`config.mk`:
```
export PLATFORM = ihp-sg13g2
export DESIGN_NAME = lbus_master
export DESIGN_NICKNAME = d
export VERILOG_FILES = /design/src/rtl/lbus_master.sv
export SDC_FILE = /design/constraint.sdc
export NUM_CORES = 1
export LEC_CHECK = 0
export BUFFER_PORTS_ARGS = -buffer_cell sg13g2_buf_2
export CELL_PAD_IN_SITES_DETAIL_PLACEMENT = 1
export CELL_PAD_IN_SITES_GLOBAL_PLACEMENT = 1
export CORE_UTILIZATION = 36
export CTS_BUF_LIST = sg13g2_buf_4 sg13g2_buf_8
export CTS_CLUSTER_DIAMETER = 30
export DETAILED_ROUTE_END_ITERATION = 8
export PLACE_DENSITY = 0.78
export SYNTH_ARGS = -nofsm -noshare
export SYNTH_HDL_FRONTEND = slang
export SYNTH_SLANG_ARGS = --single-unit
```
`constraint.sdc`:
```
create_clock -name clk -period 2.19 [get_ports clk]
set_clock_uncertainty 0.05 [all_clocks]
set_input_delay 0.438 -clock clk [delete_from_list [all_inputs] [get_ports clk]]
set_output_delay 0.438 -clock clk [all_outputs]
set_load 0.02 [all_outputs]
```
`src/rtl/lbus_master.sv`:
```
// Local-bus initiator: turns single core load/store requests into one-cycle
// sel transactions on the peripheral bus and returns an extended load result.
module lbus_master #(
    parameter int          XLEN    = 32,
    parameter logic [15:0] BASE_HI = 16'hFFFF,
    parameter int          RD_LAT  = 1
) (
    input  logic            clk,
    input  logic            rst,
    input  logic            req_valid,
    output logic            req_ready,
    input  logic [31:0]     req_addr,
    input  logic            req_write,
    input  logic [1:0]      req_size,
    input  logic            req_unsigned,
    input  logic [XLEN-1:0] req_wdata,
    output logic            rsp_valid,
    input  logic            rsp_ready,
    output logic [XLEN-1:0] rsp_rdata,
    output logic            rsp_err,
    output logic            sel,
    output logic [15:0]     addr,
    output logic [2:0]      we,
    output logic [XLEN-1:0] wdata,
    input  logic [XLEN-1:0] rdata
);

    typedef enum logic [1:0] {IDLE, BUS, WAIT, RESP} state_t;

    localparam int          LANES    = XLEN / 8;
    localparam logic [1:0]  LAT_LOAD = 2'(RD_LAT - 1);

    state_t          state_reg, state_next;
    logic [1:0]      cnt_reg;
    logic [1:0]      size_reg;
    logic            unsigned_reg;
    logic            write_reg;
    logic [15:0]     addr_reg;
    logic [2:0]      we_reg;
    logic [XLEN-1:0] wdata_reg;
    logic [XLEN-1:0] rsp_rdata_reg;
    logic            rsp_err_reg;

    logic            accept;
    logic            req_err;
    logic [2:0]      req_we;
    logic [XLEN-1:0] load_data;
    logic [7:0]      byte_val;
    logic [15:0]     half_val;
    logic [7:0]      lane_bytes [LANES];

    genvar gi;
    generate
        for (gi = 0; gi < LANES; gi++) begin : g_lane
            assign lane_bytes[gi] = rdata[8*gi +: 8];
        end
    endgenerate

    assign accept = req_valid && req_ready;

    always_comb begin
        req_err = (req_addr[31:16] != BASE_HI)
               || (req_size == 2'd3)
               || (req_size == 2'd1 && req_addr[0])
               || (req_size == 2'd2 && req_addr[1:0] != 2'b00);
        case (req_size)
            2'd0:    req_we = 3'b001;
            2'd1:    req_we = 3'b010;
            default: req_we = 3'b100;
        endcase
    end

    // Responder returns the whole aligned word; pick the lane(s) by address.
    always_comb begin
        byte_val  = lane_bytes[addr_reg[1:0]];
        half_val  = {lane_bytes[{addr_reg[1], 1'b1}], lane_bytes[{addr_reg[1], 1'b0}]};
        load_data = rdata;
        case (size_reg)
            2'd0: load_data = unsigned_reg ? {{(XLEN-8){1'b0}}, byte_val}
                                           : {{(XLEN-8){byte_val[7]}}, byte_val};
            2'd1: load_data = unsigned_reg ? {{(XLEN-16){1'b0}}, half_val}
                                           : {{(XLEN-16){half_val[15]}}, half_val};
            default: load_data = rdata;
        endcase
    end

    always_ff @(posedge clk or posedge rst) begin
        if (rst) begin
            state_reg <= IDLE;
        end else begin
            state_reg <= state_next;
        end
    end

    always_comb begin
        state_next = state_reg;
        req_ready  = 1'b0;
        sel        = 1'b0;
        rsp_valid  = 1'b0;
        case (state_reg)
            IDLE: begin
                req_ready = 1'b1;
                if (accept) begin
                    state_next = req_err ? RESP : BUS;
                end
            end
            BUS: begin
                sel        = 1'b1;
                state_next = write_reg ? RESP : WAIT;
            end
            WAIT: begin
                if (cnt_reg == 2'd0) begin
                    state_next = RESP;
                end
            end
            RESP: begin
                rsp_valid = 1'b1;
                if (rsp_ready) begin
                    state_next = IDLE;
                end
            end
            default: state_next = IDLE;
        endcase
    end

    // Bus-side registers only change on an accepted, legal request so that
    // addr/we/wdata hold their last values between transactions.
    always_ff @(posedge clk or posedge rst) begin
        if (rst) begin
            cnt_reg       <= 2'd0;
            size_reg      <= 2'd0;
            unsigned_reg  <= 1'b0;
            write_reg     <= 1'b0;
            addr_reg      <= 16'd0;
            we_reg        <= 3'd0;
            wdata_reg     <= '0;
            rsp_rdata_reg <= '0;
            rsp_err_reg   <= 1'b0;
        end else begin
            if (accept) begin
                size_reg      <= req_size;
                unsigned_reg  <= req_unsigned;
                write_reg     <= req_write;
                rsp_err_reg   <= req_err;
                rsp_rdata_reg <= '0;
                if (!req_err) begin
                    addr_reg  <= req_addr[15:0];
                    we_reg    <= req_write ? req_we : 3'b000;
                    wdata_reg <= req_wdata;
                end
            end
            if (state_reg == BUS) begin
                cnt_reg <= LAT_LOAD;
            end else if (state_reg == WAIT && cnt_reg != 2'd0) begin
                cnt_reg <= cnt_reg - 2'd1;
            end
            if (state_reg == WAIT && cnt_reg == 2'd0) begin
                rsp_rdata_reg <= load_data;
            end
        end
    end

    assign addr      = addr_reg;
    assign we        = we_reg;
    assign wdata     = wdata_reg;
    assign rsp_rdata = rsp_rdata_reg;
    assign rsp_err   = rsp_err_reg;

endmodule

```
# Word level (Yosys, flattened, before mapping)
# Cells that the tools add are included.
# op_classes
n_addsub	1
order_cmp	3
n_eq_ne	11
muxes	27
bitwise	4
n_reduce_logical	18
# op_table
cell	n
$mux 32	4
$pmux 32 s2	1
$bmux 8 s2	3
$mux 8	6
$ne 16x16->1 const B	1
$mux 2	6
$ge 3x3->1 const B	3
$not 2->3	3
$eq 2x2->1 const B	4
$logic_not 2->1	4
$pmux 2 s4	1
$reduce_bool 2->1	4
$eq 2x1->1 const B	3
$ne 2x2->1 const B	3
$pmux 3 s2	1
$logic_and 1x1->1	5
$mux 1	4
$logic_or 1x1->1	3
$mux 3	1
$reduce_and 3->1	1
$reduce_and 2->1	1
$sub 2x1->2 const B	1
$not 1->1	1
# totals
register_bits	92
in_bits	104
output_inout_bits	87
wordCells	74

# Logic depth before layout (Yosys ltp)
# Gate-level depths: netlist of the first run.
# depth
word_depth	7
ltp_mapped	7
mapped_depth_nobuf	5

# Worst setup path after synthesis of the first run
# OpenSTA, ideal clock, no wires.
# synth_timing
path_type	input-to-reg
start	input port req_addr[18]
end	register addr_reg[0] (netlist: addr[0])
setup_time_ns	0.120
arrival_time_ns	1.229
required_time_ns	2.020
path_slack_ns	0.791
path_stages	6
n_path_buf	2
cell_sequence	nand4_1 nor4_2 nand4_1 buf_4 buf_16 mux2_1
# synth_via
elab_chain_cells	6
# synth_lines
item	line	text
from (decl)	12	input logic [31:0] req_addr,
$ne 16x16->1	62	req_err = (req_addr[31:16] != BASE_HI)
$logic_or 1x1->1	63	|| (req_size == 2'd3)
$logic_or 1x1->1	64	|| (req_size == 2'd1 && req_addr[0])
$logic_or 1x1->1	65	|| (req_size == 2'd2 && req_addr[1:0] != 2'b00);
$not 1->1 (no line)	--	
$reduce_and 2->1 (no line)	--	
to (signal assigned)	147	addr_reg <= req_addr[15:0];
to (decl)	38	logic [15:0] addr_reg;
# No other way between the ends.
# A chain may end at the register's enable or synchronous reset.

# Worst setup path after layout of the first run
# layout_timing
start	input port req_addr[18]
end	register addr_reg[6] (netlist: addr[6])
# The elaborated chain is that of the path after synthesis.

==> reports/metrics.yaml, run 1 <==
outcome:
  status: "complete, but fails checks"
  violations: "max-fanout violations"
worst_hold_path:
  worst_hold_path.num_cells: 2
  hold_end: "rsp_rdata[3]"
  hold_path_class: "flip-flop to flip-flop"
  hold_path_startpoint: "rsp_rdata[3]"
worst_setup_path:
  start_kind: "input port"
  r2r_slack_ps: 680
  critical_path.endpoint_type: "flip-flop"
  rr_startpoint: "state_reg[1]"
  cp_max_fo: 8
  critical_path_class: "input port to flip-flop"
  r2r_cells: 7
  cp.required_ps: 2250
  arrival_ps: 1640
  r2r-end: "addr[6]"
clocking:
  ctsHtreeMaxLevel: 4
  cts_repair_resize_count: 0
  clk_latency_ps: 220
  cts_root_buf: "buf_8"
  cts_hold_buf: 0
  clock-sinks: 92
  cts_buffer_depth: 2
  cts_buffers: 17
  cts_tree: "done"
  clk_pin_slew_worst_paths_ps: 30
  cts_setup_buffers: 0
power_and_ir_drop:
  seqPwrFrac: 0.568
  power_density_nw_per_um2: 504
  pwr-share-clk: 0.196
  vdd_ir_drop_max_mv: 4.24
  cell_internal_pwr_mw: 3.79
  share_comb_of_total_power: 0.236
  leakagePower_nw: 704
  p_switching_mw: 1.26
  switching_share: 0.249
routing:
  drtIter0Drc: 200
  drc: 0
  drtAntennaViolNets: 0
  wire_per_inst_um: 32.7
  viasPerCell: 6.00
  num_vias: 3700
  drt_first_pass_iters: 4
  wl_um: 20200
timing:
  setup_viol_count_final: 0
  drv_fanout: 1
  hold_viol_final: 0
  rsz0062_at_grt: "false"
  fin_crit_sh: 0.723
  fin_tns_setup_ps: 0
  slew_viol_final: 0
  fmax_mhz: 632
  worstMarginPinSlew_ps: 557
  slew_headroom: 0.778
  fin_crit_ps: 1580
global_route:
  grt_pass1_vias: 4167
  grt_max_degree: 17
  grt.total_usage: 0.0813
  antenna_found_initial: 0
  grt_first_pass_wirelength_um: 30500
  grt-ovfl-total: 0
floorplan:
  core_area_um2: 21200
  well_tap_count: 0
  std_cell_rows: 38
  dieArea_um2: 33400
  die_w_um: 183
  io_pins: 191
  die_y_um: 183
  start_util: 0.372
cells_and_area:
  final_util: 0.473
  n_antenna_cell: 0
  drive_gt1_frac: 0.348
  layout.nets: 719
  area_growth_pct: 27.4
placement:
  port_buffers: 190
  hpwlAfterDp_um: 17000
  gp_congestion: 0.613
yosys:
  synth_area_um2: 7860
  synth_nets: 483
  synth-seq-cells: 92
  syn_avg_cell_area_um2: 20.7
  synth_warnings: 1
  ys_types: 28
  synth_cells: 379
  yosysSeqAreaShare: 0.573
flow_run:
  cap_violations: 0
## worst max path at each step
| stage | to | from |
|---|---|---|
| 6_report | addr[6] | req_addr[18] |
| 5_1_grt | addr[5] | req_addr[18] |
| 4_1_cts | addr[6] | req_addr[18] |
| 3_5_place_dp | addr[6] | req_addr[18] |
| 3_3_place_gp | addr[8] | req_addr[18] |
| 2_1_floorplan | addr[0] | rst |
## through the flow
step	hold WS, ps	power (mW)	setup slack (ps)	instances	area (um2)
global route	246	5.29	526	617	10000
CTS	243	5.09	612	617	10000
global placement	225	4.06	403	596	9600
finish	240	5.05	607	617	10000
detailed placement	233	4.09	363	596	9600
floorplan	212	3.57	691	379	7870
## worst max-delay path, cell delays in order
cell	delay (ps)
buf_2	50
nand4_1	130
nor4_2	190
nand4_1	140
buf_4	130
buf_1	180
buf_1	210
mux2_1	180
## layout by cell type, fill, tap and decap left out
cell type | Yosys | routed
and3_1 | 1 | 1
nor4_2 | 1 | 1
mux2_1 | 55 | 55
nor4_1 | 1 | 1
nand3_1 | 58 | 58
dfrbpq_1 | 92 | 92
a221oi_1 | 2 | 2
nor3_1 | 6 | 6
inv_1 | 9 | 12
nand3b_1 | 4 | 4
buf_8 | 0 | 17
a21oi_1 | 10 | 10
a21o_1 | 13 | 13
nand2_1 | 23 | 23
or3_1 | 1 | 1
nand4_1 | 5 | 5
buf_4 | 1 | 1
buf_1 | 19 | 49
o21ai_1 | 16 | 16
nand2b_1 | 5 | 5
nor2_1 | 2 | 2
mux4_1 | 1 | 1
nor2b_1 | 11 | 11
nor3_2 | 1 | 1
and2_1 | 11 | 11
inv_2 | 0 | 1
or2_1 | 2 | 2
buf_2 | 2 | 194
a22oi_1 | 22 | 22
## power groups by stage
stage               sequential, mW  combinational, mW  clock (mW)
CTS                           2.88               1.21        1.01
global route                  2.90               1.31        1.07
detailed placement            2.90               1.19           0
global placement              2.88               1.17           0
floorplan                     3.01              0.567           0
finish                        2.87               1.19       0.992
## area by class of cell
cell class | instances | area, um2
fillers | 1439 | 11100
flip-flops and latches | 92 | 4510
multi-input cells | 251 | 2910
repair buffers | 244 | 2130
clock buffers | 17 | 401
inverters | 9 | 50.8
clock inverters | 4 | 21.8
## Yosys cell counts
master | count | area [um2]
a221oi_1 | 2 | 29.0
dfrbpq_1 | 92 | 4510
and3_1 | 1 | 12.7
buf_1 | 19 | 138
buf_2 | 2 | 18.1
and2_1 | 11 | 99.8
nor2_1 | 2 | 14.5
inv_1 | 9 | 49.0
a21oi_1 | 10 | 90.7
a22oi_1 | 22 | 239
nand2b_1 | 5 | 45.4
or3_1 | 1 | 12.7
buf_4 | 1 | 14.5
nor3_2 | 1 | 16.3
nand2_1 | 23 | 167
nor4_2 | 1 | 21.8
mux4_1 | 1 | 38.1
nor3_1 | 6 | 54.4
nand3b_1 | 4 | 50.8
or2_1 | 2 | 18.1
buf_16 | 5 | 227
nand3_1 | 58 | 526
a21o_1 | 13 | 165
o21ai_1 | 16 | 145
nand4_1 | 5 | 54.4
nor4_1 | 1 | 10.9
nor2b_1 | 11 | 99.8
mux2_1 | 55 | 998
## routing by layer
| layer | wire (um) | global-route usage | vias to the layer above |
|---|---|---|---|
| Metal3 | 9550 | 0.138 | 38 |
| Metal2 | 10500 | 0.191 | 1750 |
| Metal4 | 155 | 0.000940 | 5 |
| Metal1 | - | - | 1907 |
| Metal5 | 20 | 0 | - |
## cells by family (layout without fill, tap and decap cells)
family | Yosys count | in the layout | synth area share
AND/OR/NAND/NOR | 132 | 132 | 0.153
flip-flops | 92 | 92 | 0.573
AO/OA/AOI/OAI | 63 | 63 | 0.0850
multiplexers | 56 | 56 | 0.132
buffers and inverters | 36 | 274 | 0.0568
No activity file was read; power rests on OpenSTA's default activity.
==> run 2, diff against run 1 <==
==> constraint.sdc (replaced) <==
create_clock -name clk -period 1.3 [get_ports clk]
set_clock_uncertainty 0.05 [all_clocks]
set_input_delay 0.26 -clock clk [delete_from_list [all_inputs] [get_ports clk]]
set_output_delay 0.26 -clock clk [all_outputs]
set_load 0.02 [all_outputs]
==> reports/metrics.yaml, run 2 (same netlist as run 1, synthesis figures left out) <==
placement:
  dp.cells: 616  # was 596
  port_buffers: 190  # unchanged
  hpwlAfterDp_um: 17500  # was 17000 um
  pre_cts_ws_ps: -198  # was 363 ps
  gp_congestion: 0.595  # was 0.613
floorplan:
  core_area_um2: 21200  # unchanged
  io_pins: 191  # unchanged
  dieArea_um2: 33400  # unchanged
  std_cell_rows: 38  # unchanged
  die_y_um: 183  # unchanged
  well_tap_count: 0  # unchanged
  start_util: 0.372  # unchanged
  die_w_um: 183  # unchanged
cells_and_area:
  num-fill-cells: 1414  # was 1439
  seq_area_um2: 4510  # about the same
  n_antenna_cell: 0  # unchanged
  final_common_cell: "buf_2"  # unchanged
  final_cell_count_no_fill: 638  # was 617
  area_growth_pct: 33.7  # was 27.4%
  layout.nets: 740  # was 719
  multiInputGateArea_um2: 2920  # was 2910 um2
  drive_gt1_frac: 0.378  # was 0.348
  final_cell_mix: "buf_2 (200), dfrbpq_1 (91), nand3_1 (58), mux2_1 (55), buf_1 (46)"  # was buf_2 (194), dfrbpq_1 (92), nand3_1 (58), mux2_1 (55), buf_1 (49)
timing:
  fin_crit_ps: 1260
  slew_headroom: 0.879  # was 0.778
  rsz0062_at_grt: "true"  # was false
  fin_tns_setup_ps: 0  # unchanged
  hold_viol_final: 0  # unchanged
  setup_ws_ps: 38.3  # was 607 ps
  worstMarginPinSlew_ps: 303  # was 557 ps
  fmax_mhz: 793
  hold_ws_ps: 173  # was 240 ps
  drv_fanout: 1  # unchanged
  setup_viol_count_final: 0  # unchanged
  fin_crit_sh: 0.971
  slew_viol_final: 0  # unchanged
routing:
  drtIter0Drc: 172  # was 200
  wire_per_inst_um: 32.6  # was 32.7 um
  drtAntennaViolNets: 0  # unchanged
  drt_first_pass_iters: 4  # unchanged
  num_vias: 3751  # was 3700
  drc: 0  # unchanged
  viasPerCell: 5.88  # was 6.00
  wl_um: 20800  # was 20200 um
global_route:
  grt_max_degree: 17  # unchanged
  antenna_found_initial: 0  # unchanged
  grt_pass1_vias: 4251  # was 4167
  grt.total_usage: 0.0837  # was 0.0813
  grt_first_pass_wirelength_um: 31100  # was 30500 um
  grt-ovfl-total: 0  # unchanged
clocking:
  ctsHtreeMaxLevel: 4  # unchanged
  cts_hold_buf: 0  # unchanged
  clk_pin_slew_worst_paths_ps: 30  # about the same
  cts_root_buf: "buf_8"  # unchanged
  clk_latency_ps: 230  # was 220 ps
  cts_buffer_depth: 2  # unchanged
  cts_buffers: 17  # unchanged
  clock-sinks: 92  # unchanged
  cts_tree: "done"  # unchanged
worst_hold_path:
  hold_path_class: "input port to flip-flop"  # was flip-flop to flip-flop
worst_setup_path:
  start_kind: "flip-flop"  # was input port
  crit_buf_inv: 3  # was 4
  crit_family: "simple AND/OR/NAND/NOR gates"  # was buffers and inverters
  r2r_slack_ps: 40  # was 680 ps
  cp.required_ps: 1360  # was 2250 ps
  cp_slowest_cell: "nand4_1"  # was buf_1
  arrival_ps: 1320  # was 1640 ps
  critical_path.endpoint_type: "flip-flop"  # unchanged
  critical_path_class: "flip-flop to flip-flop"  # was input port to flip-flop
  cpPeakStageDelay_ps: 190  # was 210 ps
  crit_chain: "or2_1, nor4_2, nand4_1, buf_4, buf_8, buf_4, mux2_1"  # was buf_2, nand4_1, nor4_2, nand4_1, buf_4, buf_1, buf_1, mux2_1
  cp_max_fo: 5  # was 8
  worst_path_most_repeated_cell: "buf_4"
power_and_ir_drop:
  power_mw: 8.70  # was 5.05 mW
  leakagePower_nw: 680  # was 704 nW
  power_density_nw_per_um2: 828  # was 504 nW/um2
  vdd_ir_drop_max_mv: 9.66  # was 4.24 mV
flow_run:
  cap_violations: 0  # unchanged
outcome:
  status: "complete, but fails checks"  # unchanged
  violations: "max-fanout violations"  # unchanged
run 2: changes by cell type in the layout (fill, tap and decap cells not counted), sizes merged:
| cell | previous run | this run |
|---|---|---|
| buf | 261 | 282 |
run 2: repair_timing:
action / in CTS / in global routing
setup buffers: 0 / 1
pin swaps: 1 / 3
setup endpoints to repair: 1 / 56
cloned: 0 / 0
gates resized for setup: 0 / 9
run 2: metrics by stage:
step,util,instance area [um2]
finish,0.497,10500
global route,0.497,10500
CTS,0.492,10400
detailed placement,0.472,9980
global placement,0.472,9980
floorplan,-,7870
run 2: cell type report:
type	instances	area share
multi-input combinational	251	0.277
clock buffer	17	0.0381
sequential	92	0.429
clock inverter	4	0.00207
inverter	9	0.00518
timing repair buffer	265	0.248
run 2: path summary, 6_finish.rpt:
path | startpoint | to | cells past startpoint
worst max-delay path | state_reg[0] | addr[12] | 7
min in group asynchronous | rst | wdata[14] | 2
worst min-delay path | req_addr[6] | addr[6] | 2
worst max register to register | state_reg[0] | addr[12] | 7
max in group asynchronous | rst | wdata[31] | 4
worst min register to register | write_reg | write_reg | 2
run 2: layer usage:
layer	GRT usage	wire length (um)	vias to the layer above	part of all wire
Metal4	0.00121	161	0	0.0077
Metal5	0	0	-	0
Metal3	0.138	9450	30	0.45
Metal2	0.203	11200	1762	0.54
Metal1	-	-	1959	-
run 2: report_power, final:
part           internal [mW]  switching (mW)
clock network          0.961           0.708
registers               4.61           0.205
logic                  0.951            1.26
==> run 3, diff against run 2 <==
==> constraint.sdc (replaced) <==
create_clock -name clk -period 1.1 [get_ports clk]
set_clock_uncertainty 0.05 [all_clocks]
set_input_delay 0.22 -clock clk [delete_from_list [all_inputs] [get_ports clk]]
set_output_delay 0.22 -clock clk [all_outputs]
set_load 0.02 [all_outputs]
==> reports/metrics.yaml, run 3 (same netlist as run 1, synthesis figures left out) <==
outcome:
  status: "complete, but fails checks"  # unchanged
  violations: "max-fanout violations, negative setup slack"  # was max-fanout violations
placement:
  dp.cells: 630  # was 616
  pre_cts_ws_ps: -264  # was -198 ps
  port_buffers: 190  # unchanged
  gp_congestion: 0.605  # was 0.595
  hpwlAfterDp_um: 17900  # was 17500 um
timing:
  fin_tns_setup_ps: -4030  # was 0 ps
  setup_viol_count_final: 79  # was 0
  rsz0062_at_grt: "true"  # unchanged
  slew_viol_final: 0  # unchanged
  fin_crit_sh: 1.07  # was 0.971
  fin_crit_ps: 1180  # was 1260 ps
  fmax_mhz: 847  # was 793 MHz
  worstMarginPinSlew_ps: 314  # was 303 ps
  drv_fanout: 1  # unchanged
  slew_headroom: 0.875  # was 0.879
  setup_ws_ps: -81.0  # was 38.3 ps
  hold_viol_final: 0  # unchanged
clocking:
  cts_root_buf: "buf_8"  # unchanged
  ctsHtreeMaxLevel: 4  # unchanged
  cts_buffer_depth: 2  # unchanged
  cts_tree: "done"  # unchanged
  cts_hold_buf: 0  # unchanged
  clk_latency_ps: 230  # about the same
  clock-sinks: 92  # unchanged
  cts_buffers: 17  # unchanged
  clk_pin_slew_worst_paths_ps: 30  # about the same
power_and_ir_drop:
  vdd_ir_drop_max_mv: 14.0  # was 9.66 mV
  switching_share: 0.253  # was 0.250
  seqPwrFrac: 0.539  # was 0.554
  leakagePower_nw: 662  # was 680 nW
  power_density_nw_per_um2: 976  # was 828 nW/um2
  p_switching_mw: 2.68  # was 2.18 mW
  cell_internal_pwr_mw: 7.90  # was 6.53 mW
  pwr-share-clk: 0.194  # was 0.192
  share_comb_of_total_power: 0.268  # was 0.255
floorplan:
  well_tap_count: 0  # unchanged
  dieArea_um2: 33400  # unchanged
  die_w_um: 183  # unchanged
  start_util: 0.372  # unchanged
  core_area_um2: 21200  # unchanged
  std_cell_rows: 38  # unchanged
  die_y_um: 183  # unchanged
  io_pins: 191  # unchanged
global_route:
  grt_pass1_vias: 4332  # was 4251
  antenna_found_initial: 0  # unchanged
  grt_first_pass_wirelength_um: 31600  # was 31100 um
  grt_max_degree: 17  # unchanged
  grt.total_usage: 0.0848  # was 0.0837
  grt-ovfl-total: 0  # unchanged
routing:
  wl_metal2_um: 11400  # was 11200 um
  drtIter0Drc: 168  # was 172
  drc: 0  # unchanged
  viasPerCell: 5.79  # was 5.88
  highest_layer: "Metal4"  # unchanged
  wire_per_inst_um: 32.6  # about the same
  wl_metal4_um: 250  # was 161 um
  drtAntennaViolNets: 0  # unchanged
  dr_wl_metal3_um: 10000  # was 9450 um
  num_vias: 3849  # was 3751
  drt_first_pass_iters: 4  # unchanged
  wl_um: 21700  # was 20800 um
worst_hold_path:
  worst_hold_path.num_cells: 2  # unchanged
  hold_path_class: "input port to flip-flop"  # unchanged
worst_setup_path:
  cp.required_ps: 1160  # was 1360 ps
  r2r_cells: 7  # unchanged
  crit_buf_inv: 3  # unchanged
  critical_path.endpoint_type: "flip-flop"  # unchanged
  cp_slowest_cell: "dfrbpq_1"  # was nand4_1
  critical_path_class: "flip-flop to flip-flop"  # unchanged
  worst_path_most_repeated_cell: "buf_8"  # was buf_4
  cp_max_fo: 6  # was 5
  crit_family: "simple AND/OR/NAND/NOR gates"  # unchanged
  cpPeakStageDelay_ps: 180  # was 190 ps
  arrival_ps: 1240  # was 1320 ps
  crit_chain: "or2_1, nor4_2, nand4_1, buf_4, buf_8, buf_8, mux2_1"  # was or2_1, nor4_2, nand4_1, buf_4, buf_8, buf_4, mux2_1
  cp_num_cells: 7  # unchanged
  start_kind: "flip-flop"  # unchanged
cells_and_area:
  seq_area_um2: 4510  # about the same
  drive_gt1_frac: 0.394  # was 0.378
  multiInputGateArea_um2: 2910  # was 2920 um2
  n_antenna_cell: 0  # unchanged
  num-fill-cells: 1408  # was 1414
  final_cell_mix: "buf_2 (204), dfrbpq_1 (90), nand3_1 (58), mux2_1 (55), buf_1 (42)"  # was buf_2 (200), dfrbpq_1 (91), nand3_1 (58), mux2_1 (55), buf_1 (46)
  final_cell_count_no_fill: 665  # was 638
  layout.nets: 756  # was 740
  final_common_cell: "buf_2"  # unchanged
  area_growth_pct: 37.8  # was 33.7%
flow_run:
  cap_violations: 0  # unchanged
[run 3: repair_timing]
action	CTS	global route
pin swaps	3	1
cloned	0	0
endpoints found under the setup margin	84	88
setup buffers	3	1
resized for setup	7	10
[run 3: routing by layer]
layer	up-vias	global-route usage
Metal5	-	0
Metal1	2001	-
Metal3	43	0.141
Metal2	1805	0.204
Metal4	0	0.00121
[run 3: power by group through the flow]
| stage | registers, mW | clock network [mW] | logic, mW |
|---|---|---|---|
| 2_1_floorplan | 5.98 | 0 | 1.14 |
| 3_3_place_gp | 5.72 | 0 | 2.69 |
| 3_5_place_dp | 5.75 | 0 | 2.77 |
| 4_1_cts | 5.70 | 2.09 | 2.83 |
| 5_1_grt | 5.75 | 2.22 | 3.07 |
| 6_report | 5.70 | 2.05 | 2.83 |
[run 3: final timing paths]
| path | from | to | slack [ps] |
|---|---|---|---|
| setup / recovery | state_reg[1] | wdata[28] | -80 |
| hold / removal | req_wdata[4] | wdata[4] | 130 |
| setup reg to reg | state_reg[1] | wdata[28] | -80 |
| hold reg to reg | write_reg | write_reg | 240 |
| max in group asynchronous | rst | rsp_rdata[30] | 430 |
| min in group asynchronous | rst | wdata[21] | 170 |
[run 3: worst register-to-register path, stage by stage, from the launching register on]
cell and delay (ps):
dfrbpq_1 180, or2_1 130, nor4_2 120, nand4_1 130, buf_4 140, buf_8 90, buf_8 70, mux2_1 140
[run 3: stage by stage]
step,utilization,hold WS (ps),cell area (um2),power (mW)
final,0.512,132,10800,10.6
after detailed placement,0.482,233,10200,8.52
after global routing,0.512,102,10800,11.0
after floorplan,-,212,7890,7.12
after CTS,0.510,116,10800,10.6
after global placement,0.482,230,10200,8.41
[run 3: final cells by class]
class                   count  share of cell area
clock buffers              17              0.0370
clock inverters            15             0.00753
inverters                   9             0.00519
multi-input cells         251               0.268
flip-flops and latches     92               0.416
repair buffers            281               0.266
